[src/rtl/pic_io_pkg.sv]
// rtl/pic_io_pkg.sv - shared constants and helpers for the PIC port I/O stage
//
// Purpose : port width, change-interrupt bit mask, latch reset value, the
//           edge-interrupt bit index, and the edge-match helper.
// Ports   : none (package).
package pic_io_pkg;

    localparam int               PORT_W   = 8;
    localparam logic [PORT_W-1:0] CHG_MASK = 8'hF0;
    localparam logic [PORT_W-1:0] LAT_RST  = 8'h00;
    localparam int               INT_BIT  = 0;

    // True when the (prev -> cur) transition matches the selected polarity.
    function automatic logic edge_match(input logic cur, input logic prev,
                                        input logic rising);
        return rising ? (cur & ~prev) : (~cur & prev);
    endfunction

endpackage

[src/rtl/sync_ff_vec.sv]
// rtl/sync_ff_vec.sv - multi-stage vector synchroniser with async reset to 0
//
// Purpose : brings asynchronous pad levels into the clock domain.
// Ports   : clock  - sampling clock
//           reset  - asynchronous active-high, clears every stage
//           d_in   - asynchronous input vector (WIDTH bits)
//           q_out  - synchronised vector, DEPTH edges behind d_in
module sync_ff_vec #(
    parameter int WIDTH = 8,
    parameter int DEPTH = 2
) (
    input  logic             clock,
    input  logic             reset,
    input  logic [WIDTH-1:0] d_in,
    output logic [WIDTH-1:0] q_out
);

    logic [WIDTH-1:0] stage_q [DEPTH];

    always_ff @(posedge clock or posedge reset) begin
        if (reset) begin
            for (int i = 0; i < DEPTH; i++) begin
                stage_q[i] <= '0;
            end
        end else begin
            stage_q[0] <= d_in;
            for (int i = 1; i < DEPTH; i++) begin
                stage_q[i] <= stage_q[i-1];
            end
        end
    end

    assign q_out = stage_q[DEPTH-1];

endmodule

[src/rtl/pic_port_io.sv]
// rtl/pic_port_io.sv - bidirectional 8-bit PIC port with edge and change interrupts
//
// Purpose : output latch, pad direction control, input synchroniser, bus read
//           mux, sticky bit-0 edge flag (intf) and bits-7:4 change flag (chgf).
//           The change-interrupt logic exists only when PIC_PORT_CHANGE_INT_EN
//           is defined; otherwise chgf is tied 0 and clr_chgf is ignored.
// Ports   : clock, reset        - core clock, async active-high reset
//           tris_in             - direction, 1 = input, 0 = output
//           wr_en, wr_data      - output latch write
//           rd_en, rd_data      - bus read strobe (arms change detect) and value
//           pin_in              - asynchronous pads
//           pin_out, pin_oe     - pad drive values and enables (1 = drive)
//           int_edge_sel        - bit-0 edge polarity, 1 = rising
//           clr_intf, clr_chgf  - flag clears (a same-cycle set wins)
//           intf, chgf          - sticky interrupt flags
module pic_port_io
    import pic_io_pkg::*;
#(
    parameter int SYNC_STAGES = 2
) (
    input  logic              clock,
    input  logic              reset,
    input  logic [PORT_W-1:0] tris_in,
    input  logic              wr_en,
    input  logic [PORT_W-1:0] wr_data,
    input  logic              rd_en,
    output logic [PORT_W-1:0] rd_data,
    input  logic [PORT_W-1:0] pin_in,
    output logic [PORT_W-1:0] pin_out,
    output logic [PORT_W-1:0] pin_oe,
    input  logic              int_edge_sel,
    input  logic              clr_intf,
    input  logic              clr_chgf,
    output logic              intf,
    output logic              chgf
);

    logic [PORT_W-1:0] lat_q, lat_d;
    logic [PORT_W-1:0] syn;
    logic [PORT_W-1:0] syn_d_q;
    logic              intf_q, intf_d;
    logic              edge_hit;

    sync_ff_vec #(
        .WIDTH (PORT_W),
        .DEPTH (SYNC_STAGES)
    ) u_sync (
        .clock (clock),
        .reset (reset),
        .d_in  (pin_in),
        .q_out (syn)
    );

    assign pin_out = lat_q;
    assign pin_oe  = ~tris_in;
    assign rd_data = (tris_in & syn) | (~tris_in & lat_q);

    // syn_d keeps tracking even while bit 0 is an output, so turning it into
    // an input never fabricates an edge from stale history.
    assign edge_hit = tris_in[INT_BIT] &
                      edge_match(syn[INT_BIT], syn_d_q[INT_BIT], int_edge_sel);

    always_comb begin
        lat_d  = wr_en ? wr_data : lat_q;
        intf_d = edge_hit | (intf_q & ~clr_intf);
    end

    always_ff @(posedge clock or posedge reset) begin
        if (reset) begin
            lat_q   <= LAT_RST;
            syn_d_q <= '0;
            intf_q  <= 1'b0;
        end else begin
            lat_q   <= lat_d;
            syn_d_q <= syn;
            intf_q  <= intf_d;
        end
    end

    assign intf = intf_q;

`ifdef PIC_PORT_CHANGE_INT_EN
    logic [PORT_W-1:0] snap_q, snap_d;
    logic              armed_q, armed_d;
    logic              chgf_q, chgf_d;
    logic              chg_hit;

    // Only input-configured upper bits compare against the snapshot; the set
    // uses the old snapshot, so a read during a mismatch still sets this cycle.
    assign chg_hit = armed_q & (|((syn ^ snap_q) & tris_in & CHG_MASK));

    always_comb begin
        snap_d  = rd_en ? (syn & CHG_MASK) : snap_q;
        armed_d = armed_q | rd_en;
        chgf_d  = chg_hit | (chgf_q & ~clr_chgf);
    end

    always_ff @(posedge clock or posedge reset) begin
        if (reset) begin
            snap_q  <= '0;
            armed_q <= 1'b0;
            chgf_q  <= 1'b0;
        end else begin
            snap_q  <= snap_d;
            armed_q <= armed_d;
            chgf_q  <= chgf_d;
        end
    end

    assign chgf = chgf_q;
`else
    logic unused_chg;
    assign unused_chg = rd_en ^ clr_chgf;
    assign chgf       = 1'b0;
`endif

endmodule

[config.mk]
export PLATFORM = ihp-sg13g2
export DESIGN_NAME = pic_port_io
export DESIGN_NICKNAME = d
export VERILOG_FILES = /design/src/rtl/pic_io_pkg.sv /design/src/rtl/sync_ff_vec.sv /design/src/rtl/pic_port_io.sv
export SDC_FILE = /design/constraint.sdc
export NUM_CORES = 1
export LEC_CHECK = 0
export ABC_CLOCK_PERIOD_IN_PS = 800
export BUFFER_PORTS_ARGS = -buffer_cell sg13g2_buf_2
export CAP_MARGIN = 20
export CORE_MARGIN = 20
export CORE_UTILIZATION = 40
export DETAILED_ROUTE_END_ITERATION = 16
export HOLD_SLACK_MARGIN = 0.1
export PLACE_DENSITY = 0.76
export SYNTH_ARGS = -nofsm -noshare
export SYNTH_HDL_FRONTEND = slang
export SYNTH_HIERARCHICAL = 1
export SYNTH_SLANG_ARGS = --single-unit
[constraint.sdc]
create_clock -name clock -period 0.8 [get_ports clock]
set_clock_uncertainty 0.15 [all_clocks]
set_input_delay 0.04 -clock clock [delete_from_list [all_inputs] [get_ports clock]]
set_output_delay 0.04 -clock clock [all_outputs]
set_load 0.01 [all_outputs]
==> run metrics, run 1 <==
status finished, violations left; failing checks negative setup slack; Net count, final roughly 180; Worst Setup EP rd_data[2]; DR WL Metal3 roughly 1600 um; FP Rows 16; Synth Register Bits 26; IO Pins between 50 and 60; final hold vios 0; minimum clock period around 0.85 ns; Clock Sinks 26; Max-Cap Viols 0; Tcrit/Tclk final 1.06; Power Dens Cells 935 nW/um^2; FF/Latch Area around 1300 um^2; initial antenna violation count 0; syn nets between 90 and 100; Crit Reg-Reg Endpoint intf; Post-DP Area 2190 um^2; worst path arrival time 0.66 ns; Routed Antenna Nets 0; routed vias/inst 4.63; FF-to-FF path depth 3; R2R setup slack ~0.060 ns; GRT Resource Usage Total 0.0500; sequential area share after synthesis 0.722; worst-path maximum fanout 3; Max Root-Sink Buffers 2; Req. time, crit path 0.61 ns; drt wl/cell 26.8 um; dpl hpwl about 2900 um; critical path type register to output pin; post-synthesis xor/xnor area fraction 0; first-pass GRT wire length 5690 um; Mapped Cells 68; wire length on Metal4 10 um; crit end category output pin; I/O Buffers 53; GR Overflow Total 0; Multi-input gate area 337 um^2; Die H approximately 110 um; gpl congestion about 0.5; Avg Synthesized Cell Area 25.9 um^2; Initial Util 0.440; Clock Latency Late Sink 0.19 ns; drc violations 0; synth unique cells 13; # fillers ~180; Total Neg Setup Slack -0.0672 ns; Metal2 WL 2430 um; FF-to-FF Start u_sync/q_out[0]; sw frac 0.157; Pint 2.17 mW; Comb power frac 0.141; pin slew with the least headroom to its limit 0.162 ns; Cell Count, Final, Fillers Out 152; Tap Cells 0; Peak Freq 1.18 GHz; max-fanout violation count 0; final wirelength slightly above 4000 um; Worst setup startpoint pin_out[2]; worst relative slew slack 0.935; CTS tree done; Root Driver buf_2; Pre-antenna DRT Iters 4; simple logic cell fraction of the synthesized area 0.0144; Synth Cell Area ~1800 um^2; clock buffer count from CTS 5; final setup margin -0.0476 ns; share of layout cells above drive strength 1 0.474; Psw 0.405 mW; RSZ-0062 raised after global routing yes; worst hold start u_sync/stage_q[12]; area delta synth->final 56.3%; Hold Path Depth 0; Final Max Slew Viols 0; cell area after layout 2760 um^2; mux share of post-synthesis cell area 0.166; clock share of power 0.149; Seq pwr share 0.711; vias post-DR 704; Ys Warns 4; DIE AREA 11300 um^2; Hold Path Class register to register; pin count of the biggest net entering global routing 9; Post-Place Setup Slack 0.0669 ns; ANT cells 0; Clk pin slew, worst setup/hold paths ~0.07 ns; H-tree levels 2; Placed Cells 114; largest family of logic cells by synthesized area multiplexers; Final setup viols 3; core footprint 4010 um^2; die span in x 106 um; DRT iter0 DRCs 33; Lkg Pwr between 100 and 150 nW; Worst VDD drop 6.83 mV; vias in the first global route 769; compound-gate portion of the synthesized area 0.0113; CP Launch Type register
[worst min-delay path by stage]
stage,end,slack (ns)
3_5_place_dp,u_sync/stage_q[15],-0.02
4_1_cts,pin_out[3],-0.02
2_1_floorplan,u_sync/stage_q[10],-0.08
6_report,u_sync/q_out[4],0.04
5_1_grt,u_sync/q_out[6],0.06
3_3_place_gp,u_sync/stage_q[11],-0.02
[synth_stat cells]
| library cell | number | area, um^2 |
|---|---|---|
| buf_8 | 1 | 23.6 |
| nor2_1 | 1 | 7.26 |
| inv_2 | 1 | 7.26 |
| buf_1 | 9 | 65.3 |
| mux2_2 | 1 | 20.0 |
| mux2_1 | 15 | 272 |
| a22oi_1 | 1 | 10.8 |
| nor2b_1 | 1 | 9.07 |
| nand2b_1 | 1 | 9.07 |
| inv_1 | 9 | 49.0 |
| tielo | 1 | 7.26 |
| o21ai_1 | 1 | 9.07 |
| dfrbpq_1 | 26 | 1270 |
[registers in the layout, summed over array words and instances (netlist names)]
name,cells
u_sync/q_out,8
pin_out,8
syn_d_q,1
intf,1
u_sync/stage_q,8
[kinds of logic after synthesis]
logic type	Yosys count
flops	26
buf+inv	20
compound gates	2
simple gates	3
mux	16
other cells	1
[repair_timing]
action | 4_1_cts | 5_1_grt
hold buffers | 26 | 1
resized for setup | 6 | 8
hold endpoints to repair | 37 | 16
endpoints found under the setup margin | 7 | 14
setup buffers | 4 | 0
[routing by layer]
layer,up-vias,part of all wire,track usage
Metal1,395,-,-
Metal2,303,0.60,0.143
Metal3,6,0.40,0.0672
Metal4,0,0.0025,0
Metal5,-,0,0
[critical path, cell delays in order (launching register included)]
cell and delay [ns]:
dfrbpq_1 0.22, mux2_1 0.14, buf_2 0.11
[power groups by stage]
stage / combinational, mW / sequential [mW] / clock [mW]
detailed placement: 0.249 / 1.85 / 0
CTS: 0.340 / 1.83 / 0.390
floorplan: 0.111 / 1.85 / 0
global placement: 0.244 / 1.85 / 0
finish: 0.363 / 1.83 / 0.383
global route: 0.386 / 1.83 / 0.439
[area by class of cell]
cell class	count	share of cell area
clock buffer	5	0.0165
timing repair buffer	87	0.367
inverter	10	0.0211
sequential	26	0.466
clock inverter	2	0.00395
tie	1	0.00263
multi-input combinational	21	0.122
[metrics by stage]
stage	utilization	power, mW	hold WS (ns)
global placement	0.546	2.09	-0.0188
floorplan	-	1.96	-0.0778
detailed placement	0.546	2.10	-0.0190
finish	0.688	2.58	0.0425
CTS	0.676	2.56	-0.0208
global route	0.688	2.66	0.0578
[cell usage in the layout, fill, tap and decap left out]
| cell type | n |
|---|---|
| buf_2 | 60 |
| dlygate4sd3_1 | 25 |
| dfrbpq_1 | 20 |
| mux2_1 | 15 |
| inv_1 | 10 |
| dfrbpq_2 | 6 |
| inv_2 | 2 |
| dlygate4sd2_1 | 2 |
| buf_8 | 2 |
| buf_1 | 2 |
| mux2_2 | 1 |
| nor2b_1 | 1 |
| nor2_1 | 1 |
| a22oi_1 | 1 |
| nand2b_1 | 1 |
| o21ai_1 | 1 |
| tielo | 1 |
| buf_4 | 1 |
Note: power is estimated with default switching activity, not from simulation.
==> run 2: changes to the inputs <==
--- a/config.mk
+++ b/config.mk
@@ -6,11 +6,12 @@
 export NUM_CORES = 1
 export LEC_CHECK = 0
 export ABC_CLOCK_PERIOD_IN_PS = 800
-export BUFFER_PORTS_ARGS = -buffer_cell sg13g2_buf_2
+export BUFFER_PORTS_ARGS = -buffer_cell sg13g2_buf_1
 export CAP_MARGIN = 20
 export CORE_MARGIN = 20
 export CORE_UTILIZATION = 40
 export DETAILED_ROUTE_END_ITERATION = 16
+export GPL_ROUTABILITY_DRIVEN = 1
 export HOLD_SLACK_MARGIN = 0.1
 export PLACE_DENSITY = 0.76
 export SYNTH_ARGS = -nofsm -noshare
==> run 2 against run 1 <==
Compared with the run above:
- the flow still finishes with violations (negative setup slack)
- worst hold slack better by 0.010 ns
- count of clock-buffer cells in the layout is the same
- sequential power about the same
- sequential cell count is the same
- register-to-register slack lost 0.04 ns
- fmax up 2.5%
- first-iteration DRC count increased by 6.1%
- highest routed layer unchanged
==> run metrics, run 2 (synthesis gave the netlist of run 1 again) <==
RSZ-0062 raised after global routing yes; first-pass GRT wire length 5960 um (+4.8%); Peak Freq 1.21 GHz (+2.5%); pin slew with the least headroom to its limit 0.228 ns (+0.0657 ns); worst path arrival time 0.64 ns (-0.02 ns); minimum clock period 0.827 ns (-0.0210 ns); Pre-antenna DRT Iters 4 (unchanged); Clock Latency Late Sink 0.20 ns (about the same); CP max stage delay 0.21 ns (about the same); crit end category output pin; H-tree levels 2 (unchanged); Final setup viols 5 (+2); status finished, violations left; Tcrit/Tclk final 1.03 (-0.0262); dpl hpwl 2970 um (+3.4%); worst relative slew slack 0.909 (-0.0262); GR Overflow Total 0 (unchanged); Die H 106 um (unchanged); Hold Path Class input pin to register; gpl congestion 0.507 (+0.28%); FP Rows 16 (unchanged); DR WL Metal3 1670 um (+2.5%); initial antenna violation count 0 (unchanged); CP Launch Type register; Worst VDD drop 7.19 mV (+5.3%); worst path cell trace mux2_1 > buf_2; Req. time, crit path 0.61 ns (about the same); die span in x 106 um (unchanged); Tap Cells 0 (unchanged); worst-path maximum fanout 2 (-1); area delta synth->final 56.9%; vias in the first global route 785 (+2.1%); final setup margin -0.0266 ns (+0.0210 ns); drc violations 0 (unchanged); hold_ws 0.0527 ns (+0.0101 ns); DRT iter0 DRCs 35 (+6.1%); core footprint 4010 um^2 (unchanged); wire length on Metal4 37 um (+270%); slowest library cell on the worst path dfrbpq_2; Post-Route Utilization 0.691 (+0.00272); share of layout cells above drive strength 1 0.253 (-0.220); DIE AREA 11300 um^2 (unchanged); Clock Sinks 26 (unchanged); Final Max Slew Viols 0 (unchanged); GRT Resource Usage Total 0.0524 (+0.00245); final hold vios 0 (unchanged); Root Driver buf_2; CTS tree done; commonest non-fill, non-tap cell in the layout buf_1; drt wl/cell 28.4 um (+6.2%); hold buffers post-CTS 23 (-12%); Initial Util 0.440 (unchanged); Net count, final 181 (-1.1%); ANT cells 0 (unchanged); failing checks negative setup slack; routed vias/inst 4.82 (+4.1%); most frequent cells in the layout buf_1 (41), dlygate4sd3_1 (23), dfrbpq_1 (18), mux2_1 (15), buf_2 (15); Post-Place Setup Slack 0.0206 ns (-0.0462 ns); final wirelength 4260 um (+4.8%); Lkg Pwr 107 nW (+2.6%); Metal2 WL 2560 um (+5.3%); Power Dens Cells 945 nW/um^2 (+1.1%); I/O Buffers 53 (unchanged); critical path type register to output pin; pin count of the biggest net entering global routing 9 (unchanged); Clk pin slew, worst setup/hold paths 0.07 ns (about the same); vias post-DR 723 (+2.7%); Max-Cap Viols 0 (unchanged); highest routed layer Metal4; clock buffer count from CTS 5 (unchanged); max-fanout violation count 0 (unchanged); Routed Antenna Nets 0 (unchanged); IO Pins 57 (unchanged); Max Root-Sink Buffers 2 (unchanged)
## run 2: through the flow
| step | instance area (um^2) | instances | setup TNS, ns | power [mW] |
|---|---|---|---|---|
| after CTS | 2590 | 150 | -0.0766 | 2.53 |
| after global placement | 2090 | 114 | 0 | 2.06 |
| final | 2770 | 150 | -0.0668 | 2.61 |
| after detailed placement | 2090 | 114 | 0 | 2.07 |
| after floorplan | 1760 | 68 | 0 | 1.96 |
| after global routing | 2770 | 150 | -0.572 | 2.72 |
## run 2: path summary, 6_finish.rpt
check | start | slack [ns] | cells past startpoint | endpoint
min | wr_en | 0.05 | 2 | pin_out[2]
max | pin_out[1] | -0.03 | 2 | rd_data[1]
min in group asynchronous | reset | 0.36 | 3 | pin_out[2]
min reg2reg | u_sync/stage_q[13] | 0.05 | 0 | u_sync/q_out[5]
max in group asynchronous | reset | 0.03 | 4 | u_sync/q_out[7]
max reg2reg | u_sync/q_out[0] | 0.02 | 3 | intf
## run 2: layout make-up
type | count | area [um^2]
Sequential cell | 26 | 1290
Inverter | 10 | 56.2
Multi-Input combinational cell | 21 | 345
Clock inverter | 2 | 10.9
Timing Repair Buffer | 85 | 1010
Tie cell | 1 | 7.26
Fill cell | 168 | 1240
Clock buffer | 5 | 45.4
## run 2: critical path, delay by kind of cell, from the launching register on
family	cells	cell delay (ns)
flip-flops	1	0.21
buffers and inverters	1	0.10
multiplexers	1	0.13
## run 2: power by group
| part | switching, mW | total [mW] | internal, mW |
|---|---|---|---|
| Clock | 0.248 | 0.381 | 0.133 |
| Combinational | 0.132 | 0.394 | 0.262 |
| Sequential | 0.0321 | 1.84 | 1.81 |
| Total | 0.412 | 2.61 | 2.20 |
## run 2: layer usage
layer   track usage  up-vias
Metal1            -      392
Metal2        0.151      319
Metal3       0.0695       12
Metal4            0        0
Metal5            0        -
## run 2: timing repair
item | 4_1_cts | 5_1_grt
setup buffers | 6 | 1
gates resized for setup | 11 | 26
pin swaps | 0 | 3
endpoints found under the setup margin | 9 | 14
endpoints found under the hold margin | 34 | 17
==> run 3: changes to the inputs <==
--- a/config.mk
+++ b/config.mk
@@ -8,7 +8,7 @@
 export ABC_CLOCK_PERIOD_IN_PS = 800
 export BUFFER_PORTS_ARGS = -buffer_cell sg13g2_buf_1
 export CAP_MARGIN = 20
-export CORE_MARGIN = 20
+export CORE_MARGIN = 22
 export CORE_UTILIZATION = 40
 export DETAILED_ROUTE_END_ITERATION = 16
 export GPL_ROUTABILITY_DRIVEN = 1
==> run 3 against run 2 <==
Compared with the run above:
- the run still ends with negative setup slack unresolved
- core utilization decreased by 5.0 points
- non-clock buffer count increased by 2
- sequential cell count unchanged
- via count decreased by 1.4%
- sequential share of layout area increased by 0.65 points
- register-to-register slack got worse by 0.04 ns
- cell count increased by 1.3%
- critical endpoint is now rd_data[0]
- largest cell class unchanged
==> run metrics, run 3 (synthesis gave the netlist of run 1 again) <==
CTS tree done; vias in the first global route 772 (-1.7%); hold buffers post-CTS 21 (-8.7%); minimum clock period 0.830 ns (+0.00345 ns); vias post-DR 713 (-1.4%); status finished, violations left; H-tree levels 2 (unchanged); area delta synth->final 54.7%; Clock Sinks 26 (unchanged); Largest delay share family, worst path flip-flops; Tcrit/Tclk final 1.04 (+0.00431); share of layout cells above drive strength 1 0.257 (+0.00325); FF-to-FF path depth 4 (+1); die span in x 110 um (+3.8%); gpl congestion 0.540 (+6.6%); Root Driver buf_2; pin slew with the least headroom to its limit 0.111 ns (-0.117 ns); max-fanout violation count 0 (unchanged); first-pass GRT wire length 5830 um (-2.2%); Net count, final 183 (+1.1%); FF-to-FF Start u_sync/q_out[0]; Worst VDD drop 7.13 mV (-0.77%); drt wl/cell 26.4 um (-7.2%); core footprint 4260 um^2 (+6.2%); DIE AREA 12200 um^2 (+7.7%); Final Max Slew Viols 0 (unchanged); commonest non-fill, non-tap cell in the layout buf_1; hold endpoint u_sync/q_out[0]; Total Neg Setup Slack -0.0635 ns (+0.00336 ns); final wirelength 4010 um (-5.9%); Pre-antenna DRT Iters 4 (unchanged); cell area after layout 2730 um^2 (-1.4%); Final setup viols 4 (-1); critical path type register to output pin; FF/Latch Area 1290 um^2 (unchanged); IO Pins 57 (unchanged); I/O Buffers 53 (unchanged); Routed Antenna Nets 0 (unchanged); most frequent cells in the layout buf_1 (43), dlygate4sd3_1 (21), buf_2 (20), dfrbpq_1 (18), mux2_1 (15); Lkg Pwr 122 nW (+14%); CP Buf/Inv Count 1 (unchanged); slowest library cell on the worst path dfrbpq_2; failing checks negative setup slack; worst hold start u_sync/stage_q[8]; Req. time, crit path 0.61 ns (about the same); Clock Latency Late Sink 0.20 ns (about the same); Power Total 2.59 mW (-0.82%); worst path cell trace mux2_2 > buf_8; pin count of the biggest net entering global routing 9 (unchanged); RSZ-0062 raised after global routing yes; drc violations 0 (unchanged); Clk pin slew, worst setup/hold paths 0.08 ns (about the same); CP Launch Type register; worst-path maximum fanout 2 (unchanged); dpl hpwl 2980 um (+0.58%); clock buffer count from CTS 5 (unchanged); Power Dens Cells 950 nW/um^2 (+0.56%); final hold vios 0 (unchanged); Die H 110 um (+3.8%); R2R setup slack -0.02 ns (-0.04 ns); FP Rows 17 (+1); worst relative slew slack 0.956 (+0.0467); Tap Cells 0 (unchanged); # fillers 198 (+18%); Initial Util 0.414 (-0.0259); Multi-input gate area 341 um^2 (-1.1%); ANT cells 0 (unchanged); Post-DP Area 2130 um^2 (+1.9%); initial antenna violation count 0 (unchanged); crit end category output pin; worst path arrival time 0.64 ns (about the same); Peak Freq 1.20 GHz (-0.41%); Hold Path Depth 0 (-2); DRT iter0 DRCs 23 (-34%); Crit Reg-Reg Endpoint intf; routed vias/inst 4.69 (-2.7%); Hold Path Class register to register; final setup margin -0.0301 ns (-0.00345 ns); CP max stage delay 0.21 ns (about the same); GR Overflow Total 0 (unchanged); Max-Cap Viols 0 (unchanged); GRT Resource Usage Total 0.0473 (-0.00515); Max Root-Sink Buffers 2 (unchanged)
-- run 3: cell types whose count changed in the layout (fill, tap and decap cells not counted) --
cell           delta
dlygate4sd3_1     -2
buf_2             +5
buf_4             -1
buf_1             +2
nor2_2            -1
buf_8             -2
nor2_1            +1
-- run 3: worst reg2reg max path, stage by stage, from the launching register on --
cell      delay [ns]
dfrbpq_2        0.22
buf_8           0.07
nor2b_2         0.09
a22oi_1         0.07
o21ai_1         0.10
-- run 3: metal layers --
metal   global-route usage  wire length (um)
Metal5                   0                 0
Metal4                   0                 0
Metal3              0.0637              1440
Metal2               0.135              2570
-- run 3: metrics by stage --
stage	cells	hold slack (ns)	util	setup slack [ns]
floorplan	68	-0.0778	-	0.0564
global placement	116	-0.0268	0.500	0.0930
detailed placement	116	-0.0253	0.500	0.0791
CTS	151	0.0519	0.613	-0.0222
global route	152	0.0571	0.641	-0.0710
finish	152	0.0526	0.641	-0.0301
-- run 3: layout make-up --
cell class              instances  share of cell area
tie cells                       1             0.00266
clock inverters                 2             0.00399
clock buffers                   5              0.0166
repair buffers                 87               0.359
inverters                      10              0.0206
multi-input cells              21               0.125
flip-flops and latches         26               0.472
-- run 3: how the worst max path moves through the flow --
stage / start / endpoint / cells past startpoint
3_3_place_gp: u_sync/q_out[0] / intf / 3
5_1_grt: u_sync/q_out[0] / rd_data[0] / 2
2_1_floorplan: u_sync/q_out[0] / intf / 4
4_1_cts: u_sync/q_out[0] / rd_data[0] / 2
3_5_place_dp: u_sync/q_out[0] / intf / 3
6_report: u_sync/q_out[0] / rd_data[0] / 2
-- run 3: power by group --
part	total [mW]	switching, mW	internal, mW
sequential	1.83	0.0239	1.81
combinational	0.371	0.133	0.238
clock	0.392	0.258	0.133
-- run 3: repair_timing --
item	in CTS	in global routing
setup endpoints to repair	8	15
gates resized for setup	14	19
endpoints found under the hold margin	51	8
pin swaps	0	2
setup buffers	7	1
